### src/rtl/pipe_trace_buffer_pkg.sv
// Shared types and helpers for the pipeline trace buffer.
// State and trigger-mode encodings match the values seen on the ports.
package pipe_trace_buffer_pkg;

    typedef enum logic [2:0] {
        ST_IDLE  = 3'd0,
        ST_ARMED = 3'd1,
        ST_POST  = 3'd2,
        ST_DONE  = 3'd3,
        ST_READ  = 3'd4
    } state_e;

    typedef enum logic [1:0] {
        TM_IMM = 2'd0,
        TM_PC  = 2'd1,
        TM_OP  = 2'd2,
        TM_EXT = 2'd3
    } trig_mode_e;

    function automatic int entry_w(input int width, input int channels,
                                   input int opw);
        return width + channels * opw;
    endfunction

    function automatic int clog2(input int value);
        int r;
        r = 0;
        while ((1 << r) < value) r++;
        return r;
    endfunction

endpackage

### src/rtl/pipe_trace_buffer_trace_ram.sv
// Trace storage: one write port, one registered read port.
// Contents are never reset; the read register holds while re is low.
module trace_ram
    import pipe_trace_buffer_pkg::*;
#(
    parameter int DW    = 56,
    parameter int DEPTH = 16,
    localparam int AW   = clog2(DEPTH)
) (
    input  logic          clk,
    input  logic          we,
    input  logic [AW-1:0] waddr,
    input  logic [DW-1:0] wdata,
    input  logic          re,
    input  logic [AW-1:0] raddr,
    output logic [DW-1:0] rdata
);

    logic [DW-1:0] mem_q [DEPTH];
    logic [DW-1:0] rdata_q;

    always_ff @(posedge clk) begin
        if (we) mem_q[waddr] <= wdata;
        if (re) rdata_q <= mem_q[raddr];
    end

    assign rdata = rdata_q;

endmodule

### src/rtl/pipe_trace_buffer.sv
// On-chip trace buffer: captures PC and stage opcodes around a trigger,
// then streams the frozen window oldest-first over valid/ready.
module pipe_trace_buffer
    import pipe_trace_buffer_pkg::*;
#(
    parameter int WIDTH     = 32,
    parameter int OPW       = 6,
    parameter int CHANNELS  = 4,
    parameter int DEPTH     = 16,
    parameter int POST_TRIG = 8,
    localparam int AW       = clog2(DEPTH),
    localparam int EW       = entry_w(WIDTH, CHANNELS, OPW)
) (
    input  logic                    clk,
    input  logic                    rst,
    input  logic                    sample_en,
    input  logic [WIDTH-1:0]        pc_in,
    input  logic [CHANNELS*OPW-1:0] op_in,
    input  logic                    arm,
    input  logic [1:0]              trig_mode,
    input  logic [WIDTH-1:0]        trig_pc,
    input  logic [OPW-1:0]          trig_op,
    input  logic                    trig_ext,
    input  logic                    rd_start,
    output logic                    rd_valid,
    input  logic                    rd_ready,
    output logic [EW-1:0]           rd_data,
    output logic                    rd_last,
    output logic [AW-1:0]           trig_idx,
    output logic [AW:0]             fill,
    output logic [2:0]              state
);

    localparam logic [AW:0] FULL      = (AW+1)'(DEPTH);
    localparam logic [AW:0] POST_INIT = (AW+1)'(POST_TRIG);
    localparam logic [AW:0] ONE_F     = (AW+1)'(1);
    localparam logic [AW:0] TWO_F     = (AW+1)'(2);
    localparam logic [AW-1:0] ONE_A   = AW'(1);
    localparam logic [AW-1:0] TWO_A   = AW'(2);

    state_e        state_q, state_d;
    logic [AW-1:0] wr_ptr_q, wr_ptr_d;
    logic [AW-1:0] trig_addr_q, trig_addr_d;
    logic [AW-1:0] trig_idx_q, trig_idx_d;
    logic [AW-1:0] rd_idx_q, rd_idx_d;
    logic [AW:0]   fill_q, fill_d;
    logic [AW:0]   post_q, post_d;
    logic          rd_valid_q, rd_valid_d;
    logic          rd_last_q, rd_last_d;
    logic [EW-1:0] rd_data_q, rd_data_d;

    logic          we;
    logic          re;
    logic          hit;
    logic [AW-1:0] raddr;
    logic [AW-1:0] oldest;
    logic [AW:0]   rd_pos;
    logic [EW-1:0] ram_rdata;

    assign oldest = wr_ptr_q - fill_q[AW-1:0];
    assign rd_pos = {1'b0, rd_idx_q};

    always_comb begin
        hit = 1'b0;
        unique case (1'b1)
            trig_mode == TM_IMM: hit = 1'b1;
            trig_mode == TM_PC:  hit = (pc_in == trig_pc);
            trig_mode == TM_OP:  hit = (op_in[OPW-1:0] == trig_op);
            trig_mode == TM_EXT: hit = trig_ext;
        endcase
    end

    always_comb begin
        state_d     = state_q;
        wr_ptr_d    = wr_ptr_q;
        trig_addr_d = trig_addr_q;
        rd_idx_d    = rd_idx_q;
        fill_d      = fill_q;
        post_d      = post_q;
        rd_valid_d  = rd_valid_q;
        rd_last_d   = rd_last_q;
        rd_data_d   = rd_data_q;
        we          = 1'b0;
        re          = 1'b0;
        raddr       = oldest + rd_idx_q;
        unique case (state_q)
            ST_IDLE: begin
                if (arm) begin
                    state_d  = ST_ARMED;
                    fill_d   = '0;
                    wr_ptr_d = '0;
                end
            end
            ST_ARMED: begin
                if (sample_en) begin
                    we       = 1'b1;
                    wr_ptr_d = wr_ptr_q + ONE_A;
                    if (fill_q != FULL) fill_d = fill_q + ONE_F;
                    if (hit) begin
                        trig_addr_d = wr_ptr_q;
                        if (POST_TRIG == 0) begin
                            state_d = ST_DONE;
                        end else begin
                            state_d = ST_POST;
                            post_d  = POST_INIT;
                        end
                    end
                end
            end
            ST_POST: begin
                if (sample_en) begin
                    we       = 1'b1;
                    wr_ptr_d = wr_ptr_q + ONE_A;
                    post_d   = post_q - ONE_F;
                    if (fill_q != FULL) fill_d = fill_q + ONE_F;
                    if (post_q == ONE_F) state_d = ST_DONE;
                end
            end
            ST_DONE: begin
                if (rd_start) begin
                    state_d  = ST_READ;
                    re       = 1'b1;
                    raddr    = oldest;
                    rd_idx_d = '0;
                end
            end
            ST_READ: begin
                // RAM output always holds the entry after the one on rd_data
                if (!rd_valid_q) begin
                    rd_data_d  = ram_rdata;
                    rd_valid_d = 1'b1;
                    rd_last_d  = (rd_pos + ONE_F == fill_q);
                    re         = 1'b1;
                    raddr      = oldest + rd_idx_q + ONE_A;
                end else if (rd_ready) begin
                    if (rd_last_q) begin
                        state_d    = ST_IDLE;
                        rd_valid_d = 1'b0;
                        rd_last_d  = 1'b0;
                    end else begin
                        rd_data_d = ram_rdata;
                        rd_idx_d  = rd_idx_q + ONE_A;
                        rd_last_d = (rd_pos + TWO_F == fill_q);
                        re        = 1'b1;
                        raddr     = oldest + rd_idx_q + TWO_A;
                    end
                end
            end
            default: state_d = ST_IDLE;
        endcase
        trig_idx_d = trig_addr_d - (wr_ptr_d - fill_d[AW-1:0]);
    end

    always_ff @(posedge clk or negedge rst) begin
        if (!rst) begin
            state_q     <= ST_IDLE;
            wr_ptr_q    <= '0;
            trig_addr_q <= '0;
            trig_idx_q  <= '0;
            rd_idx_q    <= '0;
            fill_q      <= '0;
            post_q      <= '0;
            rd_valid_q  <= 1'b0;
            rd_last_q   <= 1'b0;
            rd_data_q   <= '0;
        end else begin
            state_q     <= state_d;
            wr_ptr_q    <= wr_ptr_d;
            trig_addr_q <= trig_addr_d;
            trig_idx_q  <= trig_idx_d;
            rd_idx_q    <= rd_idx_d;
            fill_q      <= fill_d;
            post_q      <= post_d;
            rd_valid_q  <= rd_valid_d;
            rd_last_q   <= rd_last_d;
            rd_data_q   <= rd_data_d;
        end
    end

    trace_ram #(
        .DW    (EW),
        .DEPTH (DEPTH)
    ) u_ram (
        .clk   (clk),
        .we    (we),
        .waddr (wr_ptr_q),
        .wdata ({pc_in, op_in}),
        .re    (re),
        .raddr (raddr),
        .rdata (ram_rdata)
    );

    assign rd_valid = rd_valid_q;
    assign rd_data  = rd_data_q;
    assign rd_last  = rd_last_q;
    assign trig_idx = trig_idx_q;
    assign fill     = fill_q;
    assign state    = state_q;

endmodule

### config.mk
export PLATFORM = asap7
export DESIGN_NAME = pipe_trace_buffer
export DESIGN_NICKNAME = d
export VERILOG_FILES = /design/src/rtl/pipe_trace_buffer_pkg.sv /design/src/rtl/pipe_trace_buffer_trace_ram.sv /design/src/rtl/pipe_trace_buffer.sv
export SDC_FILE = /design/constraint.sdc
export NUM_CORES = 1
export LEC_CHECK = 0
export BUFFER_PORTS_ARGS = -buffer_cell BUFx4_ASAP7_75t_R
export CORE_ASPECT_RATIO = 2
export CORE_MARGIN = 1.2
export CORE_UTILIZATION = 60
export CORNER = BC
export CTS_CLUSTER_DIAMETER = 25
export DETAILED_ROUTE_END_ITERATION = 10
export GPL_TIMING_DRIVEN = 0
export PLACE_DENSITY = 0.8
export SYNTH_ARGS = -nofsm -noshare
export SYNTH_HDL_FRONTEND = slang
export SYNTH_SLANG_ARGS = --single-unit
### constraint.sdc
# times in ps, capacitances in fF
create_clock -name clk -period 530 [get_ports clk]
set_clock_uncertainty 10 [all_clocks]
set_input_delay 53 -clock clk [delete_from_list [all_inputs] [get_ports clk]]
set_output_delay 53 -clock clk [all_outputs]
set_load 10 [all_outputs]
==> results_dict.tcl, run 1 <==
set metrics [dict create \
    outcome "completed" \
    worstPathMaxFanout 10 \
    drtIter0Drc 1273 \
    drv_slew 0 \
    synth_ff_type "DFFHQNx1" \
    synth_comb_area_leader "compound AO/OA/AOI/OAI gates" \
    grt_first_pass_wirelength_um 28600 \
    netlist_instances 5087 \
    cap_viol_max_count 0 \
    via_count 50687 \
    finalWirelength_um 20700 \
    port_buffers 134 \
    cp.arrival_ps 563 \
    yosysSeqAreaShare 0.451 \
    initial_core_util 0.607 \
    final_hold_viol_count 0 \
    relSlewSlack 0.528 \
    critPathKind "reg -> reg" \
    antenna_cells 0 \
    gr-total-overflow 0 \
    die-area_um2 1330 \
    routedWlPerCell_um 3.53 \
    mappedNetlistArea_um2 689 \
    async_flop_share 0.0837 \
    grt_pass1_vias 44747 \
    cp-end-kind "flip-flop" \
    cts_max_level 2 \
    rows 176 \
    wl_m2_um 5590 \
    period_share 0.971 \
    grt_max_degree 78 \
    clockBufferDepth 3 \
    cts_resized 0 \
    m4RoutedLength_um 2100 \
    clkTransAtPathRegs_ps 21 \
    fin_setup_tns_ps 0 \
    mostFrequentLayoutCells "AO21x1, DFFHQNx1, NOR2x1, BUFx2, AND2x2" \
    ios 173 \
    dp_hpwl_um 16000 \
    drive_above_1_share 0.279 \
    numCtsBuffers 45 \
    worstMarginPinSlew_ps 151 \
    drtAntennaViolNets 0 \
    area_growth_pct 8.86 \
    cts-root-buf "BUFx16f" \
    syn_area_per_cell_um2 0.135 \
    drc 0 \
    grtUsageTotal 0.180 \
    cts_tree "done" \
    ys_warn_count 1 \
    clk_latency_ps 76 \
    routabilityCongestion 0.703 \
    synth_compound_area_frac 0.258 \
    critPathLaunchType "flip-flop" \
    synth_fa_ha_area_frac 0.00237 \
    die_w_um 26.4 \
    ys_types 46 \
    final_nets 5593 \
    synthXorXnorAreaFrac 0.0145 \
    dr.pass1.iters 5 \
    required_ps 578 \
    timing.fmax_ghz 1.94 \
    viasPerCell 8.64 \
    min_period_ps 515 \
    setup-violations-final 0 \
    fp.coreArea_um2 1130 \
    hold_path_class "in -> reg" \
    final_common_cell "AO21x1" \
    wl_m3_um 11300 \
    cts_sinks 1039 \
    yosys.area_share.simple 0.211 \
    rsz0062_at_grt "false" \
    chipHeight_um 50.3 \
    ys_seq_elements 1039 \
]
-- metrics by stage --
| step | setup slack, ps | instance area [µm²] | hold slack (ps) | cells | util |
|---|---|---|---|---|---|
| final | 15.1 | 750 | 6.05 | 5868 | 0.661 |
| after global routing | 10.5 | 750 | 3.83 | 5868 | 0.661 |
| after CTS | 7.09 | 749 | 0.0345 | 5862 | 0.660 |
| after detailed placement | 8.34 | 716 | 33.4 | 5659 | 0.632 |
| after global placement | 12.6 | 716 | 33.5 | 5659 | 0.632 |
| after floorplan | 67.9 | 692 | 26.1 | 5173 | - |
-- critical path: stages, from the launching register on --
cell	delay (ps)
DFFASRHQNx1	43
BUFx6f	18
INVx1	19
AND2x2	23
FAx1	15
INVx1	12
FAx1	68
FAx1	62
AO21x1	23
AOI211x1	11
AOI211x1	46
AND2x2	25
BUFx6f	18
BUFx6f	21
AOI221x1	19
OA211x2	34
AOI221x1	12
-- cells in the mapped netlist, drive strengths merged (3+ instances only) --
cell | count | area share
OR2 | 12 | 0.0015
INV | 103 | 0.0066
AOI221 | 92 | 0.027
OA21 | 103 | 0.015
DFFHQN | 952 | 0.40
OA222 | 34 | 0.0086
DFFASRHQN | 87 | 0.048
OR4 | 13 | 0.0019
OAI21 | 44 | 0.0075
AND5 | 3 | 0.00051
AOI21 | 75 | 0.013
OR3 | 48 | 0.0061
AND3 | 246 | 0.031
XOR2 | 38 | 0.0089
BUF | 517 | 0.057
NAND2 | 78 | 0.0099
OA211 | 59 | 0.010
AND2 | 305 | 0.039
XNOR2 | 24 | 0.0057
OR5 | 3 | 0.00051
AO21 | 1162 | 0.15
FA | 8 | 0.0024
AND4 | 10 | 0.0015
NOR2 | 927 | 0.12
AO32 | 25 | 0.0042
OA22 | 56 | 0.012
AOI211 | 4 | 0.0010
OA33 | 44 | 0.0093
-- logic make-up after synthesis --
family	count (synthesis)
and+or+nand+nor	1649
other	1
AOI/OAI and AO/OA	1708
DFF	1039
xor gates and xnor gates	62
adders and majority gates	8
buffers and inverters	620
-- cell type report --
class,instances,area (µm²)
fill,5832,385
multi-input combinational,3427,335
sequential,1039,311
buffer,517,38.9
timing repair buffer,262,23.6
clock buffer,74,22.9
tap,352,10.3
inverter,103,4.53
tie,87,3.81
clock inverter,7,0.452
-- final timing paths --
check                           startpoint             endpoint  slack, ps  cells past startpoint
setup reg to reg                   fill[0]      u_ram.rdata[40]         15                     16
setup / recovery                   fill[0]      u_ram.rdata[40]         15                     16
max in group asynchronous              rst            post_q[3]        403                      5
min in group asynchronous              rst          rd_data[33]         10                      4
hold reg to reg            u_ram.rdata[21]          rd_data[21]         32                      2
hold / removal                   op_in[12]  u_ram.mem_q[10][12]          6                      3
-- timing repair --
| action | 4_1_cts | 5_1_grt |
|---|---|---|
| hold endpoints to repair | 354 | 0 |
| hold buffers | 122 | 0 |
| setup buffers | 0 | 4 |
| endpoints found under the setup margin | 0 | 50 |
-- layer usage --
layer	up-vias	track usage	share of wire
M6	16	0.000743	0.00087
M1	18022	-	-
M2	27712	0.321	0.27
M7	-	0.00339	0.0026
M3	4154	0.428	0.55
M5	24	0.0870	0.076
M4	759	0.0310	0.10
-- state kept, by name (all words and copies together) (netlist names) --
register and cells:
u_ram.rdata 56, trig_idx 4, rd_idx_q 4, rd_valid 1, post_q 5, rd_data 56, wr_ptr_q 4, rd_last 1
state 3, u_ram.mem_q 896, trig_addr_q 4, fill 5
Power of run 1 is left out: the tool's default activity adds up to more than one toggle a clock period on the data nets, which glitch-free logic cannot reach.
==> run 2, diff against run 1 <==
Settings changed: CORE_MARGIN 1.2 to 1.5.
==> results_dict.tcl, run 2 (synthesis results as in run 1) <==
set metrics [dict create \
    initial_core_util 0.602 \
    cts_max_level 2 \
    grt_pass1_vias 44962 \
    cts_sinks 1039 \
    cp-end-kind "flip-flop" \
    multi_input_area_um2 335 \
    grt_max_degree 88 \
    hold_path_class "in -> reg" \
    dp_hpwl_um 16100 \
    die-area_um2 1370 \
    grt_first_pass_wirelength_um 28700 \
    cts_tree "done" \
    worstPathMaxFanout 10 \
    path_delay_family "compound AO/OA/AOI/OAI gates" \
    cap_viol_max_count 0 \
    clkTransAtPathRegs_ps 18 \
    critPathKind "reg -> reg" \
    required_ps 576 \
    drc 0 \
    finalWirelength_um 20800 \
    fin_setup_tns_ps 0 \
    antenna_cells 0 \
    ios 173 \
    cts_resized 0 \
    grtUsageTotal 0.175 \
    routedWlPerCell_um 3.55 \
    fillers 5879 \
    drive_above_1_share 0.279 \
    worst-path-buf-inv 5 \
    outcome "completed" \
    m2_usage 0.307 \
    routabilityCongestion 0.698 \
    cts-root-buf "BUFx16f" \
    period_share 0.973 \
    final_nets 5597 \
    final_common_cell "AO21x1" \
    clockBufferDepth 3 \
    clk_latency_ps 79 \
    grt_use_m3 0.412 \
    die_w_um 27.0 \
    worstMarginPinSlew_ps 259 \
    fp.coreArea_um2 1140 \
    largest-register "u_ram.mem_q" \
    final_hold_viol_count 0 \
    cp_slowest_cell "FAx1" \
    numCtsBuffers 45 \
    timing.fmax_ghz 1.94 \
    critPathLaunchType "flip-flop" \
    dr.pass1.iters 5 \
    mostFrequentLayoutCells "AO21x1, DFFHQNx1, NOR2x1, BUFx2, AND2x2" \
    area_growth_pct 8.76 \
    chipHeight_um 50.9 \
    cp.arrival_ps 562 \
    use_m4 0.0296 \
    largest_register_ffs 896 \
    gr-total-overflow 0 \
    top_usage_layer "M3" \
    worstPathCellList "BUFx6f -> INVx1 -> AND2x2 -> FAx1 -> INVx1 -> FAx1 -> FAx1 -> AO21x1 -> AOI211x1 -> AOI211x1 -> AND2x2 -> BUFx6f -> BUFx6f -> AOI221x1 -> OA211x2 -> AOI221x1" \
    seq_area_um2 311 \
    rows 177 \
    cpPeakStageDelay_ps 60 \
    rsz0062_at_grt "false" \
    min_period_ps 516 \
    via_count 50795 \
    drtIter0Drc 1168 \
    drv_slew 0 \
    viasPerCell 8.65 \
    drtAntennaViolNets 0 \
    relSlewSlack 0.189 \
    setup-violations-final 0 \
    port_buffers 134 \
]
[run 2: changes by cell type in the layout (fill, tap and decap cells not counted), sizes merged]
cell / delta
BUF: -2
INV: +4
[run 2: layout make-up]
cell class              count  area share
multi-input cells        3427       0.447
flip-flops and latches   1039       0.415
plain buffers             517      0.0520
repair buffers            266      0.0311
clock buffers              68      0.0293
well taps                 354      0.0138
inverters                 103     0.00605
tie cells                  87     0.00508
clock inverters            11     0.00128
[run 2: worst register-to-register path, stage delays in order, from the launching register on]
cell and delay (ps):
DFFASRHQNx1 43, BUFx6f 18, INVx1 21, AND2x2 25, FAx1 15, INVx1 13, FAx1 59, FAx1 61
AO21x1 24, AOI211x1 11, AOI211x1 46, AND2x2 29, BUFx6f 17, BUFx6f 32, AOI221x1 26, OA211x2 34
AOI221x1 14
[run 2: metal layers]
layer	wire length [µm]	part of all wire	vias to the layer above
M4	2100	0.10	777
M5	1690	0.081	13
M6	12	0.00058	11
M7	87	0.0042	-
M1	-	-	18030
M2	5620	0.27	27944
M3	11300	0.54	4020
[run 2: final timing paths]
| path | startpoint | endpoint | slack (ps) | cells after the start |
|---|---|---|---|---|
| max | fill[0] | u_ram.rdata[42] | 14 | 16 |
| max in group asynchronous | rst | rd_data[22] | 423 | 3 |
| max reg2reg | fill[0] | u_ram.rdata[42] | 14 | 16 |
| min | op_in[17] | u_ram.mem_q[11][17] | 6 | 3 |
| min in group asynchronous | rst | rd_data[7] | 10 | 3 |
| min reg2reg | u_ram.rdata[21] | rd_data[21] | 31 | 2 |
[run 2: timing repair]
action | 4_1_cts | 5_1_grt
setup buffers | 0 | 2
setup endpoints to repair | 0 | 44
hold buffers | 130 | 0
hold endpoints to repair | 350 | 0
[run 2: through the flow]
stage	setup slack (ps)	instance area [µm²]	utilization	cells	hold WS, ps
2_1_floorplan	67.9	692	-	5173	26.1
3_3_place_gp	13.1	716	0.627	5661	33.5
3_5_place_dp	13.9	716	0.627	5661	33.3
4_1_cts	3.40	749	0.655	5870	0.0969
5_1_grt	4.30	749	0.655	5872	2.80
6_report	14.1	749	0.655	5872	5.87
Power of run 2 is left out for the same reason.
==> run 3, diff against run 2 <==
Settings changed: CORE_ASPECT_RATIO 2 to 1.1.
==> results_dict.tcl, run 3 (synthesis results as in run 1) <==
set metrics [dict create \
    cp.arrival_ps 562 \
    final_common_cell "AO21x1" \
    p_leak_uw 0.447 \
    final_nets 5596 \
    swShare 0.395 \
    grt_first_pass_wirelength_um 27700 \
    combPwrFrac 0.561 \
    design_area_um2 748 \
    seq_area_um2 311 \
    required_ps 596 \
    grt_pass1_vias 43711 \
    rsz0062_at_grt "false" \
    dr.pass1.iters 5 \
    dp_hpwl_um 14300 \
    drive_above_1_share 0.281 \
    cts_resized 0 \
    critPathKind "reg -> reg" \
    switchingPower_uw 8140 \
    period_share 0.936 \
    gr-total-overflow 0 \
    hold_path_class "in -> reg" \
    worstPathMaxFanout 10 \
    drv_slew 0 \
    setup-violations-final 0 \
    chipHeight_um 38.5 \
    final_hold_viol_count 0 \
    clkTransAtPathRegs_ps 21 \
    drc 0 \
    initial_core_util 0.604 \
    fp.coreArea_um2 1140 \
    p_clk_frac 0.110 \
    numCtsBuffers 50 \
    clk_latency_ps 87 \
    largest-register "u_ram.mem_q" \
    finalWirelength_um 19800 \
    cellPowerDensity_nw_per_um2 27500 \
    worstMarginPinSlew_ps 159 \
    relSlewSlack 0.502 \
    cts_max_level 2 \
    cts_tree "done" \
    clockBufferDepth 3 \
    die_w_um 35.3 \
    rows 131 \
    post_dp_cell_area_um2 716 \
    grtUsageTotal 0.168 \
    min_period_ps 496 \
    hold_ws_ps 4.01 \
    mostFrequentLayoutCells "AO21x1, DFFHQNx1, NOR2x1, BUFx2, AND2x2" \
    multi_input_area_um2 335 \
    fillers 5814 \
    whs_path_depth 4 \
    via_count 50938 \
    routabilityCongestion 0.651 \
    cp-end-kind "flip-flop" \
    internal_power_uw 12500 \
    fin_setup_tns_ps 0 \
    cts-root-buf "BUFx8" \
    outcome "completed" \
    cap_viol_max_count 0 \
    viasPerCell 8.70 \
    grt_max_degree 66 \
    port_buffers 134 \
    routedWlPerCell_um 3.38 \
    drtAntennaViolNets 0 \
    cts_sinks 1039 \
    peakVddDrop_v 0.0106 \
    die-area_um2 1360 \
    area_growth_pct 8.64 \
    critPathLaunchType "flip-flop" \
    largest_register_ffs 896 \
    reg2reg_depth 15 \
    ios 173 \
    drtIter0Drc 1372 \
    timing.fmax_ghz 2.02 \
    pwr-share-seq 0.330 \
    antenna_cells 0 \
]
-- run 3: cell types whose count changed in the layout (fill, tap and decap cells not counted) --
cell     delta
INVx6       +1
INVx3       +6
BUFx24     -35
BUFx4f      -3
BUFx12      +6
INVx4       -2
BUFx5       -2
BUFx2      -11
BUFx8       +4
BUFx16f    +44
INVx2       +1
-- run 3: routing by layer --
layer  GRT usage  routed length [µm]  vias to the layer above
M1             -                   -                    18036
M2         0.377                6300                    27850
M3         0.343                9490                     4528
M4        0.0617                3270                      490
M5        0.0387                 696                       34
M6       0.00224                  61                        0
M7             0                   0                        -
-- run 3: worst max-delay path, cell delays in order (launching register included) --
cell and delay (ps):
DFFASRHQNx1 44, BUFx6f 19, INVx1 17, AND2x2 19, FAx1 44, INVx1 18
FAx1 29, FAx1 57, AO21x1 27, AOI211x1 14, AOI211x1 28, NAND2x1 29
BUFx3 25, BUFx2 35, OA222x2 38, AOI221x1 13
-- run 3: final timing paths --
kind	start	to	slack [ps]
worst max register to register	fill[0]	u_ram.rdata[42]	34
worst min-delay path	pc_in[15]	u_ram.mem_q[10][39]	4
min in group asynchronous	rst	rd_data[0]	10
max in group asynchronous	rst	trig_addr_q[3]	406
worst min register to register	u_ram.rdata[41]	rd_data[41]	31
worst max-delay path	fill[0]	u_ram.rdata[42]	34
-- run 3: final cells by class --
cell class                      count  area share
Tap cell                          328      0.0128
Timing Repair Buffer              260      0.0309
Clock inverter                     17     0.00187
Sequential cell                  1039       0.415
Inverter                          103     0.00606
Tie cell                           87     0.00509
Multi-Input combinational cell   3427       0.447
Clock buffer                       77      0.0290
Buffer                            517      0.0520
-- run 3: power by group through the flow --
stage               sequential [µW]  clock, µW  combinational [µW]
finish                         6790       2260               11600
global placement               6870          0               11200
global route                   6850       2310               11800
floorplan                      6760          0                9410
detailed placement             6880          0               11300
CTS                            6780       2240               11400
-- run 3: through the flow --
step / instances / total power (µW) / util / setup WS, ps
global placement: 5635 / 18100 / 0.628 / 25.0
floorplan: 5173 / 16200 / - / 67.9
global route: 5855 / 21000 / 0.656 / 20.9
CTS: 5851 / 20400 / 0.656 / 20.1
finish: 5855 / 20600 / 0.656 / 33.8
detailed placement: 5635 / 18200 / 0.628 / 25.9
-- run 3: timing repair --
item	CTS	global route
setup buffers	0	2
setup endpoints to repair	0	5
hold buffers	122	1
endpoints found under the hold margin	375	7
Power figures use the tool's default switching activity.
